### src/rtl/mem_stage_pkg.sv
// Shared types and constants for the MEM stage.
// State encoding, MEM/WB bundle and its bubble value.
package mem_stage_pkg;

  localparam int DATA_W     = 32;
  localparam int REG_ADDR_W = 5;

  typedef enum logic {
    ST_IDLE,
    ST_WAIT
  } state_e;

  typedef struct packed {
    logic                  reg_write;
    logic                  mem_to_reg;
    logic [DATA_W-1:0]     read_data;
    logic [DATA_W-1:0]     alu_result;
    logic [REG_ADDR_W-1:0] rd_addr;
  } mem_wb_t;

  localparam mem_wb_t MEM_WB_BUBBLE = '0;

endpackage

### src/rtl/mem_wb_register.sv
// MEM/WB pipeline register.
// Sync reset; bubble_i loads an inert slot instead of d_i.
module mem_wb_register
  import mem_stage_pkg::*;
(
  input  logic    clk_i,
  input  logic    rst_i,
  input  logic    bubble_i,
  input  mem_wb_t d_i,
  output mem_wb_t q_o
);

  mem_wb_t wb_q;

  always_ff @(posedge clk_i) begin
    if (rst_i) begin
      wb_q <= '0;
    end else if (bubble_i) begin
      wb_q <= MEM_WB_BUBBLE;
    end else begin
      wb_q <= d_i;
    end
  end

  assign q_o = wb_q;

endmodule

### src/rtl/mem_access_stage.sv
// MEM stage: req/ack data-memory access FSM feeding MEM/WB.
// Optional abort on a stuck access with `define MEM_TIMEOUT_EN.
module mem_access_stage #(
  parameter int DATA_W         = 32,
  parameter int TIMEOUT_CYCLES = 64
) (
  input  logic              clk_i,
  input  logic              rst_i,
  input  logic              RegWrite_i,
  input  logic              MemtoReg_i,
  input  logic              MemRead_i,
  input  logic              MemWrite_i,
  input  logic [DATA_W-1:0] ALUResult_i,
  input  logic [DATA_W-1:0] RS2data_i,
  input  logic [4:0]        RDaddr_i,
  output logic              stall_o,
  output logic              mem_req_o,
  output logic              mem_we_o,
  output logic [DATA_W-1:0] mem_addr_o,
  output logic [DATA_W-1:0] mem_wdata_o,
  input  logic              mem_ack_i,
  input  logic [DATA_W-1:0] mem_rdata_i,
  output logic              RegWrite_o,
  output logic              MemtoReg_o,
  output logic [DATA_W-1:0] ReadData_o,
  output logic [DATA_W-1:0] ALUResult_o,
  output logic [4:0]        RDaddr_o,
  output logic              err_o
);
  import mem_stage_pkg::*;

  state_e            state_q, state_d;
  logic              req_q, req_d;
  logic              we_q, we_d;
  logic [DATA_W-1:0] addr_q, addr_d;
  logic [DATA_W-1:0] wdata_q, wdata_d;
  logic              rw_q, rw_d;
  logic              m2r_q, m2r_d;
  logic              load_q, load_d;
  logic [4:0]        rd_q, rd_d;
  logic              bubble;
  mem_wb_t           wb_d, wb_q;
  logic              access;

`ifdef MEM_TIMEOUT_EN
  localparam int CNT_W = $clog2(TIMEOUT_CYCLES + 1);
  logic [CNT_W-1:0] cnt_q, cnt_d;
  logic             err_q, err_d;
`endif

  assign access = MemRead_i | MemWrite_i;

  always_comb begin
    state_d = state_q;
    req_d   = req_q;
    we_d    = we_q;
    addr_d  = addr_q;
    wdata_d = wdata_q;
    rw_d    = rw_q;
    m2r_d   = m2r_q;
    load_d  = load_q;
    rd_d    = rd_q;
    stall_o = 1'b0;
    bubble  = 1'b0;
    wb_d    = '{reg_write:  RegWrite_i,
                mem_to_reg: MemtoReg_i,
                read_data:  '0,
                alu_result: ALUResult_i,
                rd_addr:    RDaddr_i};
`ifdef MEM_TIMEOUT_EN
    cnt_d = cnt_q;
    err_d = err_q;
`endif
    unique case (state_q)
      ST_IDLE: begin
        if (access) begin
          stall_o = 1'b1;
          bubble  = 1'b1;
          state_d = ST_WAIT;
          req_d   = 1'b1;
          we_d    = MemWrite_i;
          addr_d  = ALUResult_i;
          wdata_d = RS2data_i;
          rw_d    = RegWrite_i;
          m2r_d   = MemtoReg_i;
          // both flags set behaves as a store
          load_d  = MemRead_i & ~MemWrite_i;
          rd_d    = RDaddr_i;
`ifdef MEM_TIMEOUT_EN
          cnt_d   = '0;
`endif
        end
      end
      ST_WAIT: begin
        if (mem_ack_i) begin
          state_d = ST_IDLE;
          req_d   = 1'b0;
          wb_d    = '{reg_write:  rw_q,
                      mem_to_reg: m2r_q,
                      read_data:  load_q ? mem_rdata_i : '0,
                      alu_result: addr_q,
                      rd_addr:    rd_q};
        end else begin
          stall_o = 1'b1;
          bubble  = 1'b1;
`ifdef MEM_TIMEOUT_EN
          if (cnt_q == CNT_W'(TIMEOUT_CYCLES - 1)) begin
            stall_o = 1'b0;
            state_d = ST_IDLE;
            req_d   = 1'b0;
            err_d   = 1'b1;
          end else begin
            cnt_d = cnt_q + 1'b1;
          end
`endif
        end
      end
      default: state_d = ST_IDLE;
    endcase
  end

  always_ff @(posedge clk_i) begin
    if (rst_i) begin
      state_q <= ST_IDLE;
      req_q   <= 1'b0;
      we_q    <= 1'b0;
      addr_q  <= '0;
      wdata_q <= '0;
      rw_q    <= 1'b0;
      m2r_q   <= 1'b0;
      load_q  <= 1'b0;
      rd_q    <= '0;
    end else begin
      state_q <= state_d;
      req_q   <= req_d;
      we_q    <= we_d;
      addr_q  <= addr_d;
      wdata_q <= wdata_d;
      rw_q    <= rw_d;
      m2r_q   <= m2r_d;
      load_q  <= load_d;
      rd_q    <= rd_d;
    end
  end

`ifdef MEM_TIMEOUT_EN
  always_ff @(posedge clk_i) begin
    if (rst_i) begin
      cnt_q <= '0;
      err_q <= 1'b0;
    end else begin
      cnt_q <= cnt_d;
      err_q <= err_d;
    end
  end

  assign err_o = err_q;
`else
  assign err_o = 1'b0;
`endif

  mem_wb_register u_mem_wb (
    .clk_i    (clk_i),
    .rst_i    (rst_i),
    .bubble_i (bubble),
    .d_i      (wb_d),
    .q_o      (wb_q)
  );

  assign mem_req_o   = req_q;
  assign mem_we_o    = we_q;
  assign mem_addr_o  = addr_q;
  assign mem_wdata_o = wdata_q;
  assign RegWrite_o  = wb_q.reg_write;
  assign MemtoReg_o  = wb_q.mem_to_reg;
  assign ReadData_o  = wb_q.read_data;
  assign ALUResult_o = wb_q.alu_result;
  assign RDaddr_o    = wb_q.rd_addr;

endmodule

### config.mk
export PLATFORM = asap7
export DESIGN_NAME = mem_access_stage
export DESIGN_NICKNAME = d
export VERILOG_FILES = /design/src/rtl/mem_stage_pkg.sv /design/src/rtl/mem_wb_register.sv /design/src/rtl/mem_access_stage.sv
export SDC_FILE = /design/constraint.sdc
export NUM_CORES = 1
export LEC_CHECK = 0
export BUFFER_PORTS_ARGS = -buffer_cell BUFx4_ASAP7_75t_R
export CORE_MARGIN = 1
export CORE_UTILIZATION = 40
export CORNER = BC
export DETAILED_ROUTE_END_ITERATION = 10
export PLACE_DENSITY = 0.66
export REMOVE_ABC_BUFFERS = 1
export SLEW_MARGIN = 30
export SYNTH_ARGS = -nofsm -noshare
export SYNTH_HDL_FRONTEND = slang
export SYNTH_SLANG_ARGS = --single-unit
### constraint.sdc
# times in ps, capacitances in fF
create_clock -name clk_i -period 178 [get_ports clk_i]
set_input_delay 26.7 -clock clk_i [delete_from_list [all_inputs] [get_ports clk_i]]
set_output_delay 26.7 -clock clk_i [all_outputs]
set_load 5 [all_outputs]
==> qor_table.md, run 1 <==
| Result | Value | Unit |
|:---|:---|:---|
| Status | complete, but fails checks | - |
| Violations in the final reports | setup timing | - |
| Crit path kind | flip-flop to primary output | - |
| Count of cells along the worst register-to-register path | 6 | - |
| Most frequent cells in the layout | BUFx4 (247), BUFx2 (173), INVx1 (148) | - |
| Clock Sinks | 146 | - |
| Clock skew after layout | 3.265 | ps |
| CTS H-tree depth | 4 | - |
| Antenna-violating nets left | 0 | - |
| DRC violations left | 0 | - |
| Peak Freq | 5.237 | GHz |
| Drt first pass iters | 3 | - |
| Min setup slack post-route | -12.94 | ps |
| Area of the core | 193.3 | µm² |
| Nets | 1,137 | - |
| Hold path endpoint | mem_wdata_o[26]$_SDFFE_PP0P_ | - |
| Clk Tree Root Cell | BUFx4 | - |
| Max cap viols | 0 | - |
| Hold-critical path depth | 3 | - |
| Storage cell area | 42.57 | µm² |
| VDD IR max | 9.568 | mV |
| Distinct cell type count after synthesis | 16 | - |
| Fraction of layout cells with a size suffix above 1 | 60.25 | % |
| Final hold slack | 3.171 | ps |
| Footprint of the multi-input gates | 26.59 | µm² |
| Leakage Power | 82.97 | nW |
| Final Max Slew Viols | 0 | - |
| Cell type contributing the most total cell area after synthesis | DFFHQNx1 | - |
| Pin count of the biggest net entering global routing | 37 | - |
| Overall via count from detail_route | 6,942 | - |
| Arrival time at the worst endpoint | 164 | ps |
| First DRT Iteration DRCs | 124 | - |
| Startpoint types | flip-flop | - |
| Maximum fanout encountered on the critical timing path | 3 | - |
| Skew-Pair Late Insertion Delay | 60 | ps |
| Final std cell area, no fill | 126.2 | µm² |
| Number of endpoints with negative hold slack in the final report | 0 | - |
| Height of the die | 16.07 | µm |
| Start point of the worst hold path | RS2data_i[26] | - |
| Row count | 51 | - |
| Yosys synthesis warning count | 1 | - |
| Drt via density | 6.084 | - |
| Reg-to-reg critical path endpoint | mem_wdata_o[29]$_SDFFE_PP0P_ | - |
| FF-to-FF setup slack | -4 | ps |
| Post-place instance area | 106.3 | µm² |
| Area share of the largest cell type after synthesis | 53.79 | % |
| Vias in the first global route | 6,613 | - |
| Post-Syn Instances | 605 | - |
| Hold Path Class | input port to flip-flop | - |
| N_diodes | 0 | - |
| Pwr Density | 28,040 | nW/µm² |
| Share of the yosys chip area belonging to registers | 53.79 | % |
| Relative area change from synthesis to final layout | 59.44 | % |
| Average size of a mapped cell | 0.1308 | µm² |
| Final setup vio count | 35 | - |
| Post-Syn Area | 79.16 | µm² |
| Period utilization | 107.3 | % |
| Actual transition at the worst max-transition pin | 69.94 | ps |
| Routed WL | 2174 | µm |
| Initial Util | 40.94 | % |
| Clock slew seen by the registers of the worst setup and hold paths | 12 | ps |
| Total of flip-flops plus latches after synthesis | 146 | - |
| Total I/O pin count | 247 | - |
| Num CTS Buffers | 17 | - |
| Quantity of I/O buffers inserted on ports | 245 | - |
| Tightest slew margin relative to the limit | 78.14 | % |
| FF-to-FF Start | state_q$_SDFF_PP0_ | - |
| Area contributors post-synth | DFFHQNx1 (54%), OA211x2 (16%), INVx1 (8.2%), NAND2x1 (8.1%), OR3x1 (4.3%) | - |
| Die footprint | 258.1 | µm² |
| Most common cell after layout, fill and taps aside | BUFx4 | - |
| Clock tree from TritonCTS | done | - |
| Worst-case clock buffer depth | 2 | - |
| Required time at the worst-slack endpoint | 151 | ps |
| Summed negative setup slack over all endpoints | -78.60 | ps |
| Unrepaired setup endpoints after global routing | true | - |
| Share of the core filled with cells | 65.28 | % |
| Total grt overflow | 0 | - |
| Number of fill cells | 880 | - |
| Global-route wire length before repair | 3306 | µm |
| DR WL/cell | 1.905 | µm |
| Kind of end point of the critical path | primary output | - |
| Die outline width | 16.07 | µm |
| Weighted congestion reported at the end of routability-driven placement | 0.5497 | - |
| Shortest period the worst path allows | 190.9 | ps |
| Global Route Usage Sum | 9.874 | % |
| Final HPWL DP | 1454 | µm |
==> worst max-delay path by stage <==
stage	from	endpoint	slack (ps)	cells past startpoint
2_1_floorplan	state_q$_SDFF_PP0_	u_mem_wb.q_o[3]$_SDFF_PP0_	-478	3
3_3_place_gp	state_q$_SDFF_PP0_	u_mem_wb.q_o[45]$_SDFF_PP0_	16	5
3_5_place_dp	state_q$_SDFF_PP0_	u_mem_wb.q_o[54]$_SDFF_PP0_	13	5
4_1_cts	state_q$_SDFF_PP0_	stall_o	-13	4
5_1_grt	state_q$_SDFF_PP0_	stall_o	-20	4
6_report	state_q$_SDFF_PP0_	stall_o	-13	4
==> power breakdown <==
part	total, mW	leakage (nW)	internal [mW]	switching (mW)
clock	1.34	5.40	0.857	0.488
sequential	1.40	23.6	1.35	0.0520
combinational	0.793	53.9	0.425	0.368
==> Yosys cell counts, drive strengths merged <==
master / number
INV: 149
DFFHQN: 146
OA211: 111
NAND2: 73
BUF: 45
OR3: 39
AND2: 34
OAI21: 2
AND4: 1
AO21: 1
AO221: 1
AOI211: 1
AOI21: 1
TIELO: 1
==> sequential cells by signal (all words and copies together), names as in the netlist <==
name          count
state_q           1
mem_we_o          1
u_mem_wb.q_o     71
load_q            1
mem_req_o         1
rd_q              5
rw_q              1
mem_addr_o       32
m2r_q             1
mem_wdata_o      32
==> worst max-delay path, cell delays in order (launching register included) <==
cell and delay, ps:
DFFHQNx1 47, OAI21x1 16, BUFx6f 16, OAI21x1 7, BUFx6f 16
==> cells by family after synthesis <==
group,synth area share (%)
compound gates,17.31
buf+inv,12.58
other cells,0.05526
simple gates,16.26
flops,53.79
==> metal layers <==
layer	global-route usage [%]	routed length, µm	up-vias
M1	-	-	2747
M2	21.01	795	3601
M3	18.28	975	491
M4	6.220	310	103
M5	3.235	93	0
M6	0	0	0
M7	0	0	-
==> final cells by class <==
type | count | area share, %
clock buffers | 24 | 4.194
clock inverters | 5 | 0.3119
inverters | 149 | 5.176
multi-input cells | 264 | 21.07
flip-flops and latches | 146 | 33.73
well taps | 102 | 2.357
tie cells | 1 | 0.03466
repair buffers | 450 | 33.12
==> per-stage QoR <==
stage / setup WS [ps] / cells / power (mW)
floorplan: -477.7 / 560 / 1.898
global placement: 15.66 / 930 / 2.111
detailed placement: 13.18 / 930 / 2.117
CTS: -13.17 / 1106 / 3.520
finish: -12.94 / 1141 / 3.539
global route: -20.13 / 1141 / 3.613
==> repair_timing <==
| action | CTS | global route |
|---|---|---|
| hold buffers | 142 | 29 |
| setup endpoints to repair | 1 | 65 |
| pin swaps | 0 | 4 |
| setup buffers | 4 | 1 |
| resized for setup | 4 | 20 |
| hold endpoints to repair | 146 | 29 |
| cloned | 1 | 5 |
Power figures use the tool's default switching activity.
==> run 2, diff against run 1 <==
--- a/config.mk
+++ b/config.mk
@@ -5,12 +5,13 @@
 export SDC_FILE = /design/constraint.sdc
 export NUM_CORES = 1
 export LEC_CHECK = 0
+export ABC_AREA = 1
 export BUFFER_PORTS_ARGS = -buffer_cell BUFx4_ASAP7_75t_R
 export CORE_MARGIN = 1
 export CORE_UTILIZATION = 40
 export CORNER = BC
 export DETAILED_ROUTE_END_ITERATION = 10
-export PLACE_DENSITY = 0.66
+export PLACE_DENSITY = 0.64
 export REMOVE_ABC_BUFFERS = 1
 export SLEW_MARGIN = 30
 export SYNTH_ARGS = -nofsm -noshare
==> run 2 against run 1 <==
  * The flow still finishes with violations (setup timing)
  * Cell count rose by 21%
  * Utilization fell by 2.6 points
  * Routed wire length rose by 4.0%
  * First-iteration DRC count fell by 37%
  * Maximum frequency rose by 0.32%
  * Setup slack improved by 0.61 ps
  * Critical path type unchanged
  * Largest cell class is now non-clock buffers
==> qor_table.md, run 2 <==
| Result | Value | Unit |
|:---|:---|:---|
| Fraction of synthesis flops using an asynchronous set or reset pin | 0 | % |
| Final HPWL DP | 1479 | µm |
| P_int | 2.673 | mW |
| Cell type contributing the most total cell area after synthesis | DFFHQNx1 | - |
| Height of the die | 17.59 | µm |
| Row count | 57 | - |
| Area contributors post-synth | DFFHQNx1 (44%), NOR2x1 (14%), OAI21x1 (8.6%), INVx1 (8.0%), AND2x2 (6.6%) | - |
| Antenna-violating nets left | 0 | - |
| Status | complete, but fails checks | - |
| Clock slew seen by the registers of the worst setup and hold paths | 15 | ps |
| Skew-Pair Late Insertion Delay | 62 | ps |
| Arrival time at the worst endpoint | 164 | ps |
| Final Max Slew Viols | 0 | - |
| Count of cells along the worst register-to-register path | 6 | - |
| Relative area change from synthesis to final layout | 54.15 | % |
| DRC violations left | 0 | - |
| Area of the core | 239.3 | µm² |
| Clock tree from TritonCTS | done | - |
| Peak Freq | 5.254 | GHz |
| Clock Sinks | 146 | - |
| Number of endpoints with negative hold slack in the final report | 0 | - |
| Actual transition at the worst max-transition pin | 80.37 | ps |
| Max cap viols | 0 | - |
| Number of flip-flops in the largest register | 71 | - |
| Total I/O pin count | 247 | - |
| Die footprint | 309.5 | µm² |
| Post-Syn Instances | 792 | - |
| Comb power frac | 25.3 | % |
| Final std cell area, no fill | 149.9 | µm² |
| Kind of end point of the critical path | primary output | - |
| Routed WL | 2260 | µm |
| Crit path kind | flip-flop to primary output | - |
| Period utilization | 106.9 | % |
| Final setup vio count | 1 | - |
| Leakage Power | 90.11 | nW |
| Complex-gate fraction of the synthesized area | 13.90 | % |
| Startpoint types | flip-flop | - |
| Nets | 1,361 | - |
| Post-place instance area | 124.7 | µm² |
| Num CTS Buffers | 17 | - |
| Switch Pwr | 1.158 | mW |
| Adder-Cell Fraction of Synth Area | 0 | % |
| Hold path endpoint | u_mem_wb.q_o[46]$_SDFF_PP0_ | - |
| FF-to-FF setup slack | 2 | ps |
| Start point of the worst hold path | mem_rdata_i[9] | - |
| FF-to-FF Start | state_q$_SDFF_PP0_ | - |
| Post-Syn Area | 97.25 | µm² |
| Fraction of the mapped netlist area in simple logic gates | 29.90 | % |
| N_diodes | 0 | - |
| Required time at the worst-slack endpoint | 151 | ps |
| Most common library cells after synthesis | INVx1 (178), NOR2x1 (151), DFFHQNx1 (146) | - |
| Relative contribution of the clock network to total power | 38.2 | % |
| Overall via count from detail_route | 7,503 | - |
| Violations in the final reports | setup timing | - |
| First DRT Iteration DRCs | 78 | - |
| Dominant combinational cell family by area after synthesis | simple AND/OR/NAND/NOR gates | - |
| Area share of the largest cell type after synthesis | 43.78 | % |
| Share of the yosys chip area belonging to registers | 43.78 | % |
| Pin count of the biggest net entering global routing | 78 | - |
| Drt via density | 5.437 | - |
| Total grt overflow | 0 | - |
| Clk Tree Root Cell | BUFx4 | - |
| Pwr Density | 25,550 | nW/µm² |
| Shortest period the worst path allows | 190.3 | ps |
| Proportion of power drawn by flip-flops and latches | 36.5 | % |
| Most common cell after layout, fill and taps aside | BUFx4 | - |
| CTS H-tree depth | 4 | - |
| Net switching share of the total power | 30.22 | % |
| Total of flip-flops plus latches after synthesis | 146 | - |
| Average size of a mapped cell | 0.1228 | µm² |
| Tightest slew margin relative to the limit | 74.88 | % |
| Top_reg_cell synth | DFFHQNx1 | - |
| VDD IR max | 9.809 | mV |
| Min setup slack post-route | -12.33 | ps |
| Global-route wire length before repair | 3496 | µm |
| Maximum fanout encountered on the critical timing path | 3 | - |
| Hold Path Class | input port to flip-flop | - |
| Vias in the first global route | 7,594 | - |
| Clock skew after layout | 3.790 | ps |
| Unrepaired setup endpoints after global routing | true | - |
| Initial Util | 40.63 | % |
| DR WL/cell | 1.638 | µm |
| Most frequently used cell type in the post-synthesis netlist | INVx1 | - |
| Number of fill cells | 1,203 | - |
| Quantity of I/O buffers inserted on ports | 245 | - |
| Distinct cell type count after synthesis | 18 | - |
| Hold-critical path depth | 4 | - |
| Yosys synthesis warning count | 1 | - |
| Drt first pass iters | 4 | - |
| Xor and xnor fraction of the mapped netlist area | 0 | % |
| Worst-case clock buffer depth | 2 | - |
| Die outline width | 17.59 | µm |
| Reg-to-reg critical path endpoint | u_mem_wb.q_o[44]$_SDFF_PP0_ | - |
| Global Route Usage Sum | 8.797 | % |
| Most frequent cells in the layout | BUFx4 (245), BUFx2 (223), INVx1 (176) | - |
| Share of the core filled with cells | 62.63 | % |
| Weighted congestion reported at the end of routability-driven placement | 0.5611 | - |
| Fraction of layout cells with a size suffix above 1 | 47.95 | % |
-- run 2: power by group through the flow --
stage | sequential, mW | combinational, mW | clock, mW
floorplan | 1.45 | 0.648 | 0
global placement | 1.44 | 0.831 | 0
detailed placement | 1.44 | 0.834 | 0
CTS | 1.40 | 0.945 | 1.48
global route | 1.40 | 1.01 | 1.52
finish | 1.40 | 0.968 | 1.46
-- run 2: worst max-delay path, stage by stage (launching register included) --
cell	delay, ps
DFFHQNx2	47
OAI21x1	13
BUFx3	17
NAND2x2	8
BUFx6f	15
-- run 2: metal layers --
metal	GRT usage, %	wire length [µm]	vias to the layer above
M1	-	-	3264
M2	17.69	831	3721
M3	17.63	1066	379
M4	4.563	238	139
M5	3.320	124	0
M6	0	0	0
M7	0	0	-
-- run 2: layout make-up --
class / count / area, µm² / area share [%]
tie cells: 1 / 0.04374 / 0.02918
well taps: 114 / 3.324 / 2.217
flip-flops and latches: 146 / 42.59 / 28.41
multi-input cells: 414 / 42.95 / 28.65
repair buffers: 494 / 45.62 / 30.43
clock inverters: 11 / 2.581 / 1.721
clock buffers: 21 / 4.913 / 3.278
inverters: 179 / 7.888 / 5.262
-- run 2: worst max-delay path by stage --
stage	startpoint	endpoint	slack [ps]	cells past startpoint
6_report	state_q$_SDFF_PP0_	stall_o	-12	4
5_1_grt	state_q$_SDFF_PP0_	stall_o	-19	4
4_1_cts	state_q$_SDFF_PP0_	stall_o	-20	4
3_5_place_dp	state_q$_SDFF_PP0_	mem_wdata_o[2]$_SDFFE_PP0P_	12	4
3_3_place_gp	state_q$_SDFF_PP0_	mem_wdata_o[25]$_SDFFE_PP0P_	12	4
2_1_floorplan	state_q$_SDFF_PP0_	u_mem_wb.q_o[0]$_SDFF_PP0_	-763	3
-- run 2: stage by stage --
step / setup WS [ps] / cells / TNS (ps) / hold slack [ps] / total power [mW]
global placement: 11.65 / 1119 / 0 / 41.77 / 2.269
CTS: -20.02 / 1366 / -20.02 / 0.1429 / 3.827
global route: -19.35 / 1380 / -19.58 / 0.02943 / 3.927
finish: -12.33 / 1380 / -12.33 / 1.954 / 3.831
floorplan: -763.3 / 740 / -74731 / 21.96 / 2.094
detailed placement: 11.70 / 1119 / 0 / 42.60 / 2.271
-- run 2: timing repair --
action | 4_1_cts | 5_1_grt
hold endpoints to repair | 145 | 10
setup buffers | 2 | 2
gates resized for setup | 4 | 6
pin swaps | 1 | 3
endpoints found under the setup margin | 1 | 49
hold buffers | 213 | 10
gates cloned | 0 | 2
-- run 2: kinds of logic after synthesis --
logic type | Yosys count
AND/OR/NAND/NOR | 299
buffers and inverters | 231
flip-flops | 146
AO/OA/AOI/OAI | 115
other | 1
